[config.mk]
export PLATFORM = asap7
export DESIGN_NAME = pattern_ctrl
export DESIGN_NICKNAME = d
export VERILOG_FILES = /design/src/rtl/pattern_pkg.sv /design/src/rtl/ramp_step_div.sv /design/src/rtl/pattern_ctrl.sv
export SDC_FILE = /design/constraint.sdc
export NUM_CORES = 1
export LEC_CHECK = 0
export ABC_AREA = 0
export BUFFER_PORTS_ARGS = -buffer_cell BUFx2_ASAP7_75t_R
export CORE_AREA = 1 1 15.2 18.9
export CORNER = TC
export CTS_CLUSTER_SIZE = 28
export DETAILED_ROUTE_END_ITERATION = 8
export DIE_AREA = 0 0 16.2 19.9
export PLACE_DENSITY = 0.7
export SYNTH_ARGS = -nofsm -noshare
export SYNTH_HDL_FRONTEND = slang
export SYNTH_SLANG_ARGS = --single-unit
[constraint.sdc]
# times in ps, capacitances in fF
create_clock -name clk_in -period 815 [get_ports clk_in]
set_input_delay 81.5 -clock clk_in [delete_from_list [all_inputs] [get_ports clk_in]]
set_output_delay 81.5 -clock clk_in [all_outputs]
set_load 10 [all_outputs]
[src/rtl/pattern_pkg.sv]
// Shared definitions for the test-pattern configuration controller.
// Pattern codes, auto-cycle bounds and controller state encoding.
package pattern_pkg;

  localparam logic [7:0] PAT_NONE   = 8'd0;
  localparam logic [7:0] PAT_BORDER = 8'd1;
  localparam logic [7:0] PAT_MOIREX = 8'd2;
  localparam logic [7:0] PAT_MOIREY = 8'd3;
  localparam logic [7:0] PAT_RAMP   = 8'd4;

  localparam logic [7:0] PAT_FIRST_AUTO = PAT_BORDER;
  localparam logic [7:0] PAT_LAST_AUTO  = PAT_RAMP;

  typedef enum logic [1:0] {
    ST_IDLE = 2'd0,
    ST_CALC = 2'd1,
    ST_ARM  = 2'd2
  } state_e;

  // Next pattern in the auto-cycle ring; out-of-ring codes restart at the first.
  function automatic logic [7:0] next_auto(input logic [7:0] p);
    if (p >= PAT_FIRST_AUTO && p < PAT_LAST_AUTO) begin
      return p + 8'd1;
    end
    return PAT_FIRST_AUTO;
  endfunction

endpackage

[src/rtl/ramp_step_div.sv]
// Serial restoring divider: step = floor(2^(B+F) / divisor).
// One quotient bit per cycle MSB first; saturates and flags divide-by-zero.
module ramp_step_div #(
  parameter int B               = 8,
  parameter int X_BITS          = 13,
  parameter int FRACTIONAL_BITS = 12
) (
  input  logic                          clk_in,
  input  logic                          reset,
  input  logic                          start,
  input  logic [X_BITS-1:0]             divisor,
  output logic                          done,
  output logic [B+FRACTIONAL_BITS-1:0]  step,
  output logic                          err
);

  localparam int SW = B + FRACTIONAL_BITS;
  localparam int N  = SW + 1;
  localparam int CW = $clog2(N + 1);

  logic [X_BITS-1:0] div_q, div_d;
  logic [X_BITS-1:0] rem_q, rem_d;
  logic [N-2:0]      quo_q, quo_d;
  logic [CW-1:0]     cnt_q, cnt_d;
  logic              busy_q, busy_d;
  logic              done_q, done_d;
  logic              err_q, err_d;
  logic [SW-1:0]     step_q, step_d;

  logic              num_bit;
  logic [X_BITS:0]   trial;
  logic              ge;
  logic [N-1:0]      quo_next;

  // One restoring iteration per cycle; the numerator is a lone leading one.
  always_comb begin
    div_d    = div_q;
    rem_d    = rem_q;
    quo_d    = quo_q;
    cnt_d    = cnt_q;
    busy_d   = busy_q;
    done_d   = 1'b0;
    err_d    = err_q;
    step_d   = step_q;
    num_bit  = (cnt_q == CW'(N));
    trial    = {rem_q, num_bit};
    ge       = (trial >= {1'b0, div_q});
    quo_next = {quo_q, ge};
    if (start) begin
      div_d  = divisor;
      rem_d  = '0;
      quo_d  = '0;
      cnt_d  = CW'(N);
      busy_d = 1'b1;
    end else if (busy_q) begin
      rem_d = X_BITS'(ge ? trial - {1'b0, div_q} : trial);
      quo_d = quo_next[N-2:0];
      cnt_d = cnt_q - CW'(1);
      if (cnt_q == CW'(1)) begin
        busy_d = 1'b0;
        done_d = 1'b1;
        err_d  = (div_q == '0);
        if (div_q == '0) begin
          step_d = '0;
        end else if (quo_next[N-1]) begin
          step_d = '1;
        end else begin
          step_d = quo_next[SW-1:0];
        end
      end
    end
  end

  // Divider state registers.
  always_ff @(posedge clk_in or negedge reset) begin
    if (!reset) begin
      div_q  <= '0;
      rem_q  <= '0;
      quo_q  <= '0;
      cnt_q  <= '0;
      busy_q <= 1'b0;
      done_q <= 1'b0;
      err_q  <= 1'b0;
      step_q <= '0;
    end else begin
      div_q  <= div_d;
      rem_q  <= rem_d;
      quo_q  <= quo_d;
      cnt_q  <= cnt_d;
      busy_q <= busy_d;
      done_q <= done_d;
      err_q  <= err_d;
      step_q <= step_d;
    end
  end

  assign done = done_q;
  assign step = step_q;
  assign err  = err_q;

endmodule

[src/rtl/pattern_ctrl.sv]
// Frame-synchronous pattern configuration controller.
// Host requests are computed, then applied only at a frame boundary.
module pattern_ctrl
  import pattern_pkg::*;
#(
  parameter int B               = 8,
  parameter int X_BITS          = 13,
  parameter int FRACTIONAL_BITS = 12
) (
  input  logic                          clk_in,
  input  logic                          reset,
  input  logic                          vn_in,
  input  logic [X_BITS-1:0]             total_active_pix,
  input  logic                          cfg_valid,
  output logic                          cfg_ready,
  input  logic [7:0]                    cfg_pattern,
  input  logic                          cfg_auto,
  input  logic [7:0]                    cfg_dwell,
  output logic [7:0]                    pattern,
  output logic [B+FRACTIONAL_BITS-1:0]  ramp_step,
  output logic                          frame_start,
  output logic                          applied,
  output logic                          div_err
);

  localparam int SW = B + FRACTIONAL_BITS;

  state_e        state_q, state_d;
  logic          vn_q;
  logic          fs_q;
  logic          ready_q, ready_d;
  logic [7:0]    pat_q, pat_d;
  logic [SW-1:0] step_q, step_d;
  logic          app_q, app_d;
  logic          err_q, err_d;
  logic          auto_q, auto_d;
  logic [7:0]    dwell_q, dwell_d;
  logic [7:0]    fcnt_q, fcnt_d;
  logic [7:0]    p_pat_q, p_pat_d;
  logic          p_auto_q, p_auto_d;
  logic [7:0]    p_dwell_q, p_dwell_d;

  logic          boundary;
  logic          accept;
  logic [7:0]    dwell_lim;
  logic          dv_done;
  logic [SW-1:0] dv_step;
  logic          dv_err;

  assign boundary  = vn_in & ~vn_q;
  assign accept    = cfg_valid & ready_q;
  assign dwell_lim = (dwell_q == 8'd0) ? 8'd0 : dwell_q - 8'd1;

  ramp_step_div #(
    .B               (B),
    .X_BITS          (X_BITS),
    .FRACTIONAL_BITS (FRACTIONAL_BITS)
  ) u_div (
    .clk_in  (clk_in),
    .reset   (reset),
    .start   (accept),
    .divisor (total_active_pix),
    .done    (dv_done),
    .step    (dv_step),
    .err     (dv_err)
  );

  // Request FSM, frame-boundary apply and auto-cycle stepping.
  always_comb begin
    state_d   = state_q;
    ready_d   = ready_q;
    pat_d     = pat_q;
    step_d    = step_q;
    app_d     = 1'b0;
    err_d     = err_q;
    auto_d    = auto_q;
    dwell_d   = dwell_q;
    fcnt_d    = fcnt_q;
    p_pat_d   = p_pat_q;
    p_auto_d  = p_auto_q;
    p_dwell_d = p_dwell_q;
    unique case (state_q)
      ST_IDLE: begin
        if (accept) begin
          p_pat_d   = cfg_pattern;
          p_auto_d  = cfg_auto;
          p_dwell_d = cfg_dwell;
          ready_d   = 1'b0;
          state_d   = ST_CALC;
          if (total_active_pix != '0) begin
            err_d = 1'b0;
          end
        end else if (boundary && auto_q) begin
          if (fcnt_q >= dwell_lim) begin
            fcnt_d = 8'd0;
            pat_d  = next_auto(pat_q);
          end else begin
            fcnt_d = fcnt_q + 8'd1;
          end
        end
      end
      ST_CALC: begin
        if (dv_done) begin
          err_d   = dv_err;
          state_d = ST_ARM;
        end
      end
      ST_ARM: begin
        if (boundary) begin
          pat_d   = p_pat_q;
          step_d  = dv_step;
          app_d   = 1'b1;
          auto_d  = p_auto_q;
          dwell_d = p_dwell_q;
          fcnt_d  = 8'd0;
          ready_d = 1'b1;
          state_d = ST_IDLE;
        end
      end
      default: begin
        state_d = ST_IDLE;
        ready_d = 1'b1;
      end
    endcase
  end

  // Controller state and output registers.
  always_ff @(posedge clk_in or negedge reset) begin
    if (!reset) begin
      state_q   <= ST_IDLE;
      vn_q      <= 1'b0;
      fs_q      <= 1'b0;
      ready_q   <= 1'b1;
      pat_q     <= PAT_NONE;
      step_q    <= '0;
      app_q     <= 1'b0;
      err_q     <= 1'b0;
      auto_q    <= 1'b0;
      dwell_q   <= 8'd0;
      fcnt_q    <= 8'd0;
      p_pat_q   <= 8'd0;
      p_auto_q  <= 1'b0;
      p_dwell_q <= 8'd0;
    end else begin
      state_q   <= state_d;
      vn_q      <= vn_in;
      fs_q      <= boundary;
      ready_q   <= ready_d;
      pat_q     <= pat_d;
      step_q    <= step_d;
      app_q     <= app_d;
      err_q     <= err_d;
      auto_q    <= auto_d;
      dwell_q   <= dwell_d;
      fcnt_q    <= fcnt_d;
      p_pat_q   <= p_pat_d;
      p_auto_q  <= p_auto_d;
      p_dwell_q <= p_dwell_d;
    end
  end

  assign cfg_ready   = ready_q;
  assign pattern     = pat_q;
  assign ramp_step   = step_q;
  assign frame_start = fs_q;
  assign applied     = app_q;
  assign div_err     = err_q;

endmodule

## Yosys cells after proc, flatten, opt, wreduce, memory -nomap -nowiden

Index checks and enable logic that the tools add are counted.

- Register bits: 143
- Latch bits: 0
- Bits in writable memories: 0
- Memory bits (read-only): 0
- Input port bits: 34
- Output and inout port bits: 32
- Logic and storage cells: 110
- Memories kept: 0

- Add/sub/neg operators: 5
- Multipliers: 0
- Divide/modulo/power cells: 0
- Magnitude comparators: 4
- Eq/ne operators: 11
- Shift-type cells: 0
- Muxes and demuxes: 46
- Bitwise logic cells: 5
- Reductions and logical operators: 17

Operators with widths:

| kind | count |
|---|---|
| $mux 8 | 11 |
| $mux 20 | 4 |
| $mux 13 | 3 |
| $pmux 8 s2 | 2 |
| $mux 1 | 18 |
| $add 8x1->8 const B | 2 |
| $ge 14x13->1 | 1 |
| $logic_not 13->1 | 1 |
| $reduce_bool 13->1 | 1 |
| $sub 13x13->13 | 1 |
| $ne 2x2->1 const B | 6 |
| $mux 5 | 2 |
| $reduce_and 3->1 | 3 |
| $ge 8x1->1 const B | 1 |
| $ge 8x8->1 | 1 |
| $logic_not 8->1 | 1 |
| $lt 8x3->1 const B | 1 |
| $reduce_and 4->1 | 2 |
| $sub 8x1->8 const B | 1 |
| $mux 2 | 3 |
| $pmux 2 s3 | 1 |
| $reduce_bool 2->1 | 3 |
| $eq 5x1->1 const B | 1 |
| $eq 5x5->1 const B | 1 |
| other kinds (12) | 17 |

## Logic depth before layout (Yosys ltp)

Gate-level depths: netlist of run 1.

- Depth in word-level cells: 12
- Depth in mapped cells: 12
- Mapped depth without buffers: 11

## Cells and area by module

A second synthesis of run 1 with hierarchy kept.

- Cell total of the unflattened synthesis: 793
- Area total of the unflattened synthesis: 114.409 sq um

By module, submodules not included:

| module | instances | cells an instance | area an instance (sq um) |
|---|---|---|---|
| ramp_step_div | 1 | 454 | 64.371 |
| pattern_ctrl | 1 | 339 | 50.039 |

## Worst setup path after synthesis of run 1

No wires, ideal clock.

- Path type: reg-to-reg
- Start point: register u_div.cnt_q[2]
- End point: register u_div.rem_q[8]
- Data arrival time: 387.1 ps
- Data required time: 796.1 ps
- Path slack: 409.1 ps
- Cell stages (with the launch flop): 13
- Path buffers: 1
- Cell sequence: DFFASRHQNx1 NOR2x1 AND4x1 NOR2x1 FAx1 MAJx2 AO221x1 NAND3x1 AND3x1 BUFx2 OAI21x1 AND3x1 OA21x2

- Word-level cells in the longest chain between the ends: 5
- Elaborated cells between the ends (all ways): 6
- Classes of those cells: 1 x add/sub; 1 x order compare; 1 x eq/ne; 3 x mux

RTL lines:

| item | line | RTL |
|---|---|---|
| from (decl) | ramp_step_div.sv:24 | `logic [CW-1:0] cnt_q, cnt_d;` |
| from (signal assigned) | ramp_step_div.sv:89 | `cnt_q <= cnt_d;` |
| $eq 5x5->1 (*) | ramp_step_div.sv:45 | `num_bit = (cnt_q == CW'(N));` |
| $sub 13x13->13 / $ge 14x13->1 (equally long branches) | ramp_step_div.sv:56, ramp_step_div.sv:47 |  |
| $mux 13 (*) | ramp_step_div.sv:56 | `rem_d = X_BITS'(ge ? trial - {1'b0, div_q} : trial);` |
| $mux 13 (*) | ramp_step_div.sv:55 | `end else if (busy_q) begin` |
| $mux 13 (*) | ramp_step_div.sv:49 | `if (start) begin` |
| to (signal assigned) | ramp_step_div.sv:87 | `rem_q <= rem_d;` |
| to (decl) | ramp_step_div.sv:22 | `logic [X_BITS-1:0] rem_q, rem_d;` |

Every way passes the cells marked *; elsewhere a longest branch is shown, timed or not. The select of a mux whose other input is x is not followed.
A chain may end at the register's enable or synchronous reset.

## Worst setup path in the final report of run 1

- Start point: register u_div.cnt_q[2]
- End point: register u_div.rem_q[0]

The elaborated chain is that of the path after synthesis.

==> results.md, run 1 <==
* Setup TNS at 0 ps
* CP Buf/Inv Count at 0
* DP Worst Slack at ~360 ps
* PortBufs at 65
* Worst EP arrival at 518 ps
* Count leader, synth: DFFASRHQNx1
* Library cells used by synthesis at 41
* Power Internal at 0.691 mW
* Initial Util at 0.442
* Critical path's top delay family: simple AND/OR/NAND/NOR gates
* Final setup margin at between 300 and 400 ps
* Max Clock Freq at between 2 and 2.5 GHz
* Critical-path cell list: NOR2x1 > AND4x1 > NOR2x1 > FAx1 > MAJx2 > AO221x1 > NAND3x1 > AND3x1 > NOR2x1 > XOR2x2 > OA211x2
* R2R setup slack at 365 ps
* Clk buf depth at 2
* Synth area leaders: DFFASRHQNx1 (49%), AO21x1 (5.9%), NAND2x1 (5.1%), OA21x2 (3.4%), XNOR2x2 (3.3%)
* Worst hold path type: in2async
* Antenna diodes at 0
* Max H-tree Level at 4
* Clock power frac at 0.171
* Detail Placement HPWL at around 1400 um
* Post-synth top area share at 0.487
* Clock Latency Late Sink at 86 ps
* R2R depth at 11
* Sw Ratio at 0.403
* Final setup vio count at 0
* Seq/Total Area, Yosys at 0.487
* Peak VDD IR at roughly 1900 uV
* Rows at 66
* Global route overflow at 0
* Final Critical Period at 450 ps
* Fin Hold WS at 9.14 ps
* Slew of the pin with the lowest slew margin at ~200 ps
* Critical-path top delay cell: AND3x1
* Wire length per cell at roughly 1.8 um
* Slowest Stage Delay on Critical Path at approximately 73 ps
* Syn Std Cell Area at about 110 um^2
* Layout Skew at between 6 and 7 ps
* Worst EP required at about 880 ps
* Die width at around 16 um
* I/O pins at 66
* Layout net count at slightly below 1000
* Status: finished, final reports clean
* CTS Sinks at between 100 and 150
* First-pass GRT wire length at between 3000 and 4000 um
* Synthesized flop and latch total at around 140
* Comb power frac at 0.472
* Routability congestion estimate at about 0.55
* TritonCTS Buffers at 17
* Overall die height at a little under 20 um
* Final hold vios at 0
* Sw Pwr at between 0.4 and 0.5 mW
* Worst flop-to-flop path startpoint: u_div.cnt_q[2]$_DFFE_PN0P_
* Synth warnings at 1
* Post-Route WL at slightly below 2000 um
* Worst-path clk slew at approximately 16 ps
* Total GRT Usage at 0.0760
* Vias in the first global route at ~7000
* Startpoint class of the critical path: register
* Pleak at about 86 nW
* CP endpoint kind: register
* Slew HR at 0.378
* Synth cell count leaders: DFFASRHQNx1 (143), INVx1 (84), AO21x1 (75), NAND2x1 (65), BUFx2 (38)
* Crit Path Max Fanout at 14
* Mapped Cells at ~740
* Core area at 252 um^2
* Initial DRC count at between 150 and 200
* Vias per inst at 6.78
* Post_cts resized at 0
* Largest net degree at the start of global routing at 84
* DIE AREA at ~320 um^2
* Syn_area_per_cell at between 0.15 and 0.2 um^2
* Ys flop type: DFFASRHQNx1
* Async set-or-reset flop fraction in the synthesized netlist at 1.00
* Tcrit/Tclk final at 0.552
* Cell mode on critical path: NOR2x1
* Pre-antenna DRT Iters at 4
* Share of cells above drive strength 1 at 0.263
* Post-DRT Antenna Nets at 0
* Power density over cell area at 8970 mW/mm^2
* Root Driver: BUFx4
* CTS tree: done
* Total of max-cap violations at 0
* Via count at roughly 7300
* RR Endpoint: u_div.rem_q[0]$_DFFE_PN0P_
* Max Slew Vio Count at 0
* WS Path Type: reg2reg
* Flop pwr share at 0.358
* Drt drc at 0
* Unrepaired setup endpoints after global routing: false
* Post-synth top area cell: DFFASRHQNx1
* Area grow syn2layout at 16.0%
-- flip-flops by register name, summed over array words and instances (netlist names), 13 cells and up --
signal / flops
ramp_step: 20
u_div.quo_q: 20
u_div.step: 20
u_div.div_q: 13
u_div.rem_q: 13
-- stage by stage --
step	area, um^2	utilization	cells	total power, mW
6_report	129	0.512	1078	1.16
4_1_cts	129	0.512	1078	1.16
3_3_place_gp	124	0.490	1045	0.960
2_1_floorplan	118	-	883	0.905
3_5_place_dp	124	0.490	1045	0.965
5_1_grt	129	0.512	1078	1.20
-- layer usage --
layer	global-route usage	routed length (um)	vias up
M7	0	0	-
M6	0	0	0
M5	0.0206	58	0
M4	0.0207	146	48
M3	0.158	985	331
M2	0.172	744	4148
M1	-	-	2783
-- power groups by stage --
stage / sequential [mW] / combinational (mW) / clock (mW)
2_1_floorplan: 0.396 / 0.509 / 0
3_3_place_gp: 0.419 / 0.541 / 0
3_5_place_dp: 0.419 / 0.545 / 0
4_1_cts: 0.415 / 0.546 / 0.200
5_1_grt: 0.422 / 0.571 / 0.207
6_report: 0.414 / 0.546 / 0.198
-- worst max path at each step --
stage	startpoint	to	slack, ps	cells past startpoint
final	u_div.cnt_q[2]$_DFFE_PN0P_	u_div.rem_q[0]$_DFFE_PN0P_	365	11
after global routing	u_div.cnt_q[2]$_DFFE_PN0P_	u_div.rem_q[0]$_DFFE_PN0P_	349	11
after CTS	u_div.cnt_q[2]$_DFFE_PN0P_	u_div.rem_q[0]$_DFFE_PN0P_	364	11
after detailed placement	u_div.cnt_q[2]$_DFFE_PN0P_	u_div.rem_q[0]$_DFFE_PN0P_	363	11
after global placement	u_div.cnt_q[2]$_DFFE_PN0P_	u_div.rem_q[0]$_DFFE_PN0P_	371	11
after floorplan	u_div.cnt_q[2]$_DFFE_PN0P_	u_div.rem_q[8]$_DFFE_PN0P_	409	12
-- timing repair --
action                    in CTS  in global routing
hold buffers                   1                  0
hold endpoints to repair       1                  0
setup buffers                  0                  0
-- kinds of logic (layout without fill, tap and decap cells) --
group,count (synthesis),in the layout,synth area share
and+or+nand+nor,208,208,0.173
buffers and inverters,126,189,0.0629
other,1,143,0.000393
DFF,143,143,0.487
xor gates and xnor gates,31,31,0.0447
adders and majority gates,4,4,0.00537
AOI/OAI and AO/OA,228,228,0.226
-- cell usage in the layout, fill, tap and decap left out, types with 2 or more instances in the layout --
master,Yosys,routed
AND2x2,26,26
AND4x2,3,3
OA211x2,31,31
TIEHIx1,1,143
INVx6,0,6
AO21x1,75,75
MAJx2,3,3
OR2x2,5,5
AO32x1,11,11
OAI22x1,5,5
XNOR2x2,23,23
NOR2x2,2,2
AND4x1,11,11
AND3x1,31,31
XOR2x2,8,8
DFFASRHQNx1,143,143
OAI21x1,29,29
AOI211x1,5,5
OR3x1,13,13
BUFx3,0,6
OR4x1,6,6
BUFx4,0,2
OA21x2,37,37
BUFx10,0,16
AOI21x1,12,12
NAND3x1,3,3
AOI221x1,2,2
INVx4,0,4
NAND2x1,65,65
AO221x1,7,7
BUFx2,38,65
OR5x1,3,3
NOR2x1,35,35
AND5x1,3,3
INVx1,84,83
AO22x1,9,9
-- layout make-up --
type	instances	area, um^2
timing repair buffer	73	5.51
multi-input combinational	471	50.1
tie	143	6.25
inverter	84	3.69
clock buffer	18	3.54
sequential	143	54.2
tap	132	3.85
clock inverter	14	1.97
fill	1309	123
Note: power is estimated with default switching activity, not from simulation.
==> inputs of run 2 (changes only) <==
--- a/config.mk
+++ b/config.mk
@@ -12,7 +12,7 @@
 export CTS_CLUSTER_SIZE = 28
 export DETAILED_ROUTE_END_ITERATION = 8
 export DIE_AREA = 0 0 16.2 19.9
-export PLACE_DENSITY = 0.7
+export PLACE_DENSITY = 0.72
 export SYNTH_ARGS = -nofsm -noshare
 export SYNTH_HDL_FRONTEND = slang
 export SYNTH_SLANG_ARGS = --single-unit
==> constraint.sdc (replaced) <==
# times in ps, capacitances in fF
create_clock -name clk_in -period 370 [get_ports clk_in]
set_input_delay 37 -clock clk_in [delete_from_list [all_inputs] [get_ports clk_in]]
set_output_delay 37 -clock clk_in [all_outputs]
set_load 10 [all_outputs]
==> results.md, run 2 (synthesis gave the netlist of run 1 again) <==
* CTS tree: done
* WS Path Type: reg2reg
* Final Critical Period at ~390 ps
* Slowest Stage Delay on Critical Path at 62 ps
* Die width at 16.2 um
* Max H-tree Level at 4
* Gr busiest metal: M2
* Vias per inst at around 6.6
* M2 Use GR at 0.179
* Total of max-cap violations at 0
* Layout Skew at roughly 5.6 ps
* Layout net count at about 1100
* Grt M3 use at 0.165
* Post-Route WL at a little over 2000 um
* Worst EP required at about 450 ps
* Overall die height at 19.9 um
* Root Driver: BUFx4
* Rows at 66
* Clock Latency Late Sink at between 80 and 90 ps
* Worst EP arrival at approximately 470 ps
* Critical-path top delay cell: DFFASRHQNx1
* Unrepaired setup endpoints after global routing: true
* Violated checks: setup timing
* I/O pins at 66
* DIE AREA at roughly 320 um^2
* Pleak at 98.1 nW
* Tot Pwr at between 2 and 3 mW
* Slew of the pin with the lowest slew margin at approximately 160 ps
* Critical-path cell list: INVx1 > AND4x1 > NOR2x1 > FAx1 > MAJx2 > AO221x2 > NAND3x1 > AND3x4 > BUFx6f > OR3x1 > AO32x1
* Worst-path clk slew at ~16 ps
* Final setup margin at -20.1 ps
* CTS Sinks at roughly 140
* Vias in the first global route at 7192
* Post-DRT Antenna Nets at 0
* Most frequent cells in the layout: DFFASRHQNx1 (143), TIEHIx1 (143), BUFx2 (125)
* Largest net degree at the start of global routing at 82
* Tcrit/Tclk final at 1.05
* Multi-input gate area at just over 50 um^2
* Total GRT Usage at 0.0788
* First-pass GRT wire length at approximately 3300 um
* Slew HR at 0.486
* Wire length per cell at between 1.5 and 2 um
* Startpoint class of the critical path: register
* TritonCTS Buffers at 17
* Share of cells above drive strength 1 at 0.343
* Fin Hold WS at between 4 and 5 ps
* Final hold vios at 0
* Global route overflow at 0
* Antenna diodes at 0
* Register area at about 54 um^2
* Initial DRC count at roughly 140
* Via count at between 7000 and 8000
* Core area at 252 um^2
* CP endpoint kind: register
* Worst hold path type: in2reg
* Final setup vio count at 15
* Max Slew Vio Count at 0
* Drt drc at 0
* PortBufs at 65
* Status: finished, violations left
* Peak VDD IR at between 4000 and 5000 uV
* Routability congestion estimate at about 0.55
* Pre-antenna DRT Iters at 4
* Detail Placement HPWL at between 1000 and 1500 um
* Setup TNS at -184 ps
* Crit Path Max Fanout at 6
* Clk buf depth at 2
* Initial Util at 0.442
* Fillers at 1293
* M4 Usage GRT at 0.0202
* Power density over cell area at between 15000 and 20000 mW/mm^2
* Area grow syn2layout at 23.9%
* Max Clock Freq at approximately 2.6 GHz
[run 2: cell types whose count changed in the layout (fill, tap and decap cells not counted), moves of 2 or more]
cell,before,now
INVx6,6,3
BUFx2,65,125
INVx5,1,6
INVx4,4,2
BUFx10,16,18
BUFx3,6,53
BUFx6f,1,3
INVx3,0,2
[run 2: per-layer routing]
metal,vias to the layer above,routed length (um)
M1,3011,-
M2,4392,779
M3,383,1050
M4,57,166
M5,0,49
M6,0,0
M7,-,0
[run 2: final cells by class]
cell class	count	area share
inverters	84	0.0267
multi-input cells	474	0.367
well taps	132	0.0279
flip-flops and latches	143	0.393
clock buffers	19	0.0274
tie cells	143	0.0453
clock inverters	13	0.00930
repair buffers	182	0.104
[run 2: path summary, 6_finish.rpt]
kind	startpoint	end	slack [ps]	cells past startpoint
setup / recovery	u_div.cnt_q[0]$_DFFE_PN0P_	u_div.rem_q[3]$_DFFE_PN0P_	-20	11
hold / removal	total_active_pix[11]	u_div.div_q[11]$_DFFE_PN0P_	5	4
setup reg to reg	u_div.cnt_q[0]$_DFFE_PN0P_	u_div.rem_q[3]$_DFFE_PN0P_	-20	11
hold reg to reg	p_pat_q[4]$_DFFE_PN0P_	pattern[4]$_DFFE_PN0P_	57	1
max in group asynchronous	reset	cfg_ready$_DFFE_PN1P_	250	4
min in group asynchronous	reset	fcnt_q[2]$_DFFE_PN0P_	15	4
[run 2: critical path, delay by kind of cell, from the launching register on]
| family | cells | cell delay [ps] |
|---|---|---|
| and+or+nand+nor | 5 | 149 |
| DFF | 1 | 62 |
| adders and majority gates | 2 | 62 |
| AOI/OAI and AO/OA | 2 | 66 |
| buffers and inverters | 2 | 41 |
[run 2: timing repair]
item | in CTS | in global routing
pin swaps | 4 | 2
hold buffers | 60 | 1
endpoints found under the hold margin | 67 | 5
cloned | 3 | 0
gates resized for setup | 1 | 0
endpoints found under the setup margin | 26 | 16
setup buffers | 2 | 3
[run 2: through the flow]
stage | cell area, um^2 | instances | setup slack [ps] | utilization
after global routing | 138 | 1190 | -33.0 | 0.547
after CTS | 138 | 1186 | -25.2 | 0.546
after floorplan | 118 | 883 | -30.0 | -
after global placement | 128 | 1089 | -22.1 | 0.507
final | 138 | 1190 | -20.1 | 0.547
after detailed placement | 128 | 1089 | -29.4 | 0.507
[run 2: report_power, final]
part / total [mW] / switching, mW / internal (mW) / leakage (nW)
logic: 1.38 / 0.677 / 0.700 / 66.0
registers: 0.880 / 0.174 / 0.706 / 24.9
clock network: 0.433 / 0.202 / 0.231 / 7.23
==> inputs of run 3 (changes only) <==
--- a/config.mk
+++ b/config.mk
@@ -13,6 +13,7 @@
 export DETAILED_ROUTE_END_ITERATION = 8
 export DIE_AREA = 0 0 16.2 19.9
 export PLACE_DENSITY = 0.72
+export RECOVER_POWER = 50
 export SYNTH_ARGS = -nofsm -noshare
 export SYNTH_HDL_FRONTEND = slang
 export SYNTH_SLANG_ARGS = --single-unit
==> results.md, run 3 (synthesis gave the netlist of run 1 again) <==
* Final setup margin at -20.1 ps
* Final Critical Period at a little under 400 ps
* Peak VDD IR at ~4700 uV
* Clk buf depth at 2
* Pleak at approximately 98 nW
* Final Cell Area at between 100 and 150 um^2
* Unrepaired setup endpoints after global routing: true
* PortBufs at 65
* CTS tree: done
* Rows at between 60 and 70
* Vias per inst at roughly 6.6
* Final hold vios at 0
* Startpoint class of the critical path: register
* Routability congestion estimate at ~0.55
* Die width at roughly 16 um
* Slowest Stage Delay on Critical Path at 62 ps
* Max Slew Vio Count at 82
* Final setup vio count at 15
* Worst hold path type: in2reg
* Area grow syn2layout at 23.8%
* Worst EP required at 445 ps
* R2R setup slack at -20 ps
* Vias in the first global route at approximately 7200
* Slew of the pin with the lowest slew margin at 359 ps
* Worst flop-to-flop path startpoint: u_div.cnt_q[0]$_DFFE_PN0P_
* CTS Sinks at approximately 140
* Slew HR at -0.122
* First-pass GRT wire length at between 3000 and 4000 um
* Violated checks: slew limit, setup timing
* Power density over cell area at 19500 mW/mm^2
* Post-Route WL at 2040 um
* Most frequent cells in the layout: DFFASRHQNx1 (143), TIEHIx1 (143), BUFx2 (129)
* TritonCTS Buffers at 17
* Share of cells above drive strength 1 at 0.343
* Initial Util at 0.442
* DP Worst Slack at -29.4 ps
* Worst EP arrival at between 400 and 500 ps
* I/O pins at 66
* Via count at around 7800
* Post-DRT Antenna Nets at 0
* Root Driver: BUFx4
* WS Path Type: reg2reg
* Detail Placement HPWL at 1440 um
* Tcrit/Tclk final at 1.05
* Overall die height at between 15 and 20 um
* Area post-placement at roughly 130 um^2
* DIE AREA at between 300 and 400 um^2
* Fin util at 0.547
* Max H-tree Level at 4
* Hold path cells at 4
* CP endpoint kind: register
* Initial DRC count at 139
* Pre-antenna DRT Iters at 4
* Layout Skew at about 5.6 ps
* Crit Path Max Fanout at 6
* Critical-path top delay cell: DFFASRHQNx1
* Max Clock Freq at 2.56 GHz
* Layout net count at approximately 1100
* Clock Latency Late Sink at roughly 84 ps
* Drt drc at 0
* Core area at 252 um^2
* Status: finished, violations left
* Largest net degree at the start of global routing at around 80
* Critical-path cell list: INVx1 > AND4x1 > NOR2x1 > FAx1 > MAJx2 > AO221x2 > NAND3x1 > AND3x4 > BUFx6f > OR3x1 > AO32x1
* RR Endpoint: u_div.rem_q[3]$_DFFE_PN0P_
* Wire length per cell at roughly 1.7 um
* Antenna diodes at 0
* R2R depth at 11
* Worst-path clk slew at 16 ps
* Total of max-cap violations at 0
* Hold-critical path endpoint: u_div.div_q[11]$_DFFE_PN0P_
* Hold path start: total_active_pix[11]
* Total GRT Usage at 0.0788
* Tot Pwr at between 2 and 3 mW
* Global route overflow at 0
## run 3: cell count changes in the layout (fill, tap and decap cells not counted)
| cell | change |
|---|---|
| BUFx2 | +4 |
| BUFx6f | -1 |
| BUFx3 | -3 |
## run 3: worst max-delay path by stage
stage	startpoint	end	slack, ps	depth (start not counted)
floorplan	u_div.cnt_q[2]$_DFFE_PN0P_	u_div.rem_q[8]$_DFFE_PN0P_	-30	12
global route	u_div.cnt_q[0]$_DFFE_PN0P_	u_div.rem_q[10]$_DFFE_PN0P_	-33	11
global placement	u_div.cnt_q[0]$_DFFE_PN0P_	u_div.rem_q[10]$_DFFE_PN0P_	-22	11
finish	u_div.cnt_q[0]$_DFFE_PN0P_	u_div.rem_q[3]$_DFFE_PN0P_	-20	11
CTS	u_div.cnt_q[0]$_DFFE_PN0P_	u_div.rem_q[3]$_DFFE_PN0P_	-25	11
detailed placement	u_div.cnt_q[0]$_DFFE_PN0P_	u_div.rem_q[5]$_DFFE_PN0P_	-29	11
## run 3: metrics by stage
| stage | instances | TNS [ps] | hold WS (ps) |
|---|---|---|---|
| finish | 1190 | -184 | 4.80 |
| global placement | 1089 | -237 | 44.9 |
| CTS | 1186 | -265 | 0.550 |
| detailed placement | 1089 | -338 | 45.0 |
| global route | 1190 | -353 | 1.15 |
| floorplan | 883 | -266 | 10.3 |
## run 3: critical path: cells and delay by family, from the launching register on
kind,cells,cell delay [ps]
and+or+nand+nor,5,149
AOI/OAI and AO/OA,2,66
DFF,1,62
adders and majority gates,2,62
buffers and inverters,2,41
## run 3: power by group
part | internal (mW) | leakage, nW | switching [mW]
clock network | 0.231 | 7.23 | 0.202
registers | 0.707 | 24.9 | 0.174
logic | 0.699 | 65.7 | 0.677
## run 3: metal layers
metal / GRT usage / wire (um) / vias up / part of all wire
M7: 0 / 0 / - / 0
M6: 0 / 0 / 0 / 0
M5: 0.0199 / 49 / 0 / 0.024
M4: 0.0202 / 165 / 57 / 0.081
M3: 0.165 / 1050 / 381 / 0.51
M2: 0.179 / 780 / 4394 / 0.38
M1: - / - / 3011 / -
## run 3: final cells by class
class / count / area, um^2
Tap cell: 132 / 3.85
Fill cell: 1295 / 114
Multi-Input combinational cell: 474 / 50.7
Sequential cell: 143 / 54.2
Tie cell: 143 / 6.25
Inverter: 84 / 3.69
Clock inverter: 13 / 1.28
Clock buffer: 19 / 3.78
Timing Repair Buffer: 182 / 14.2
## run 3: timing repair
action	in CTS	in global routing
hold buffers	60	1
setup buffers	2	3
endpoints found under the setup margin	26	16
gates resized for setup	1	0
cloned	3	0
hold endpoints to repair	67	5
pin swaps	4	2
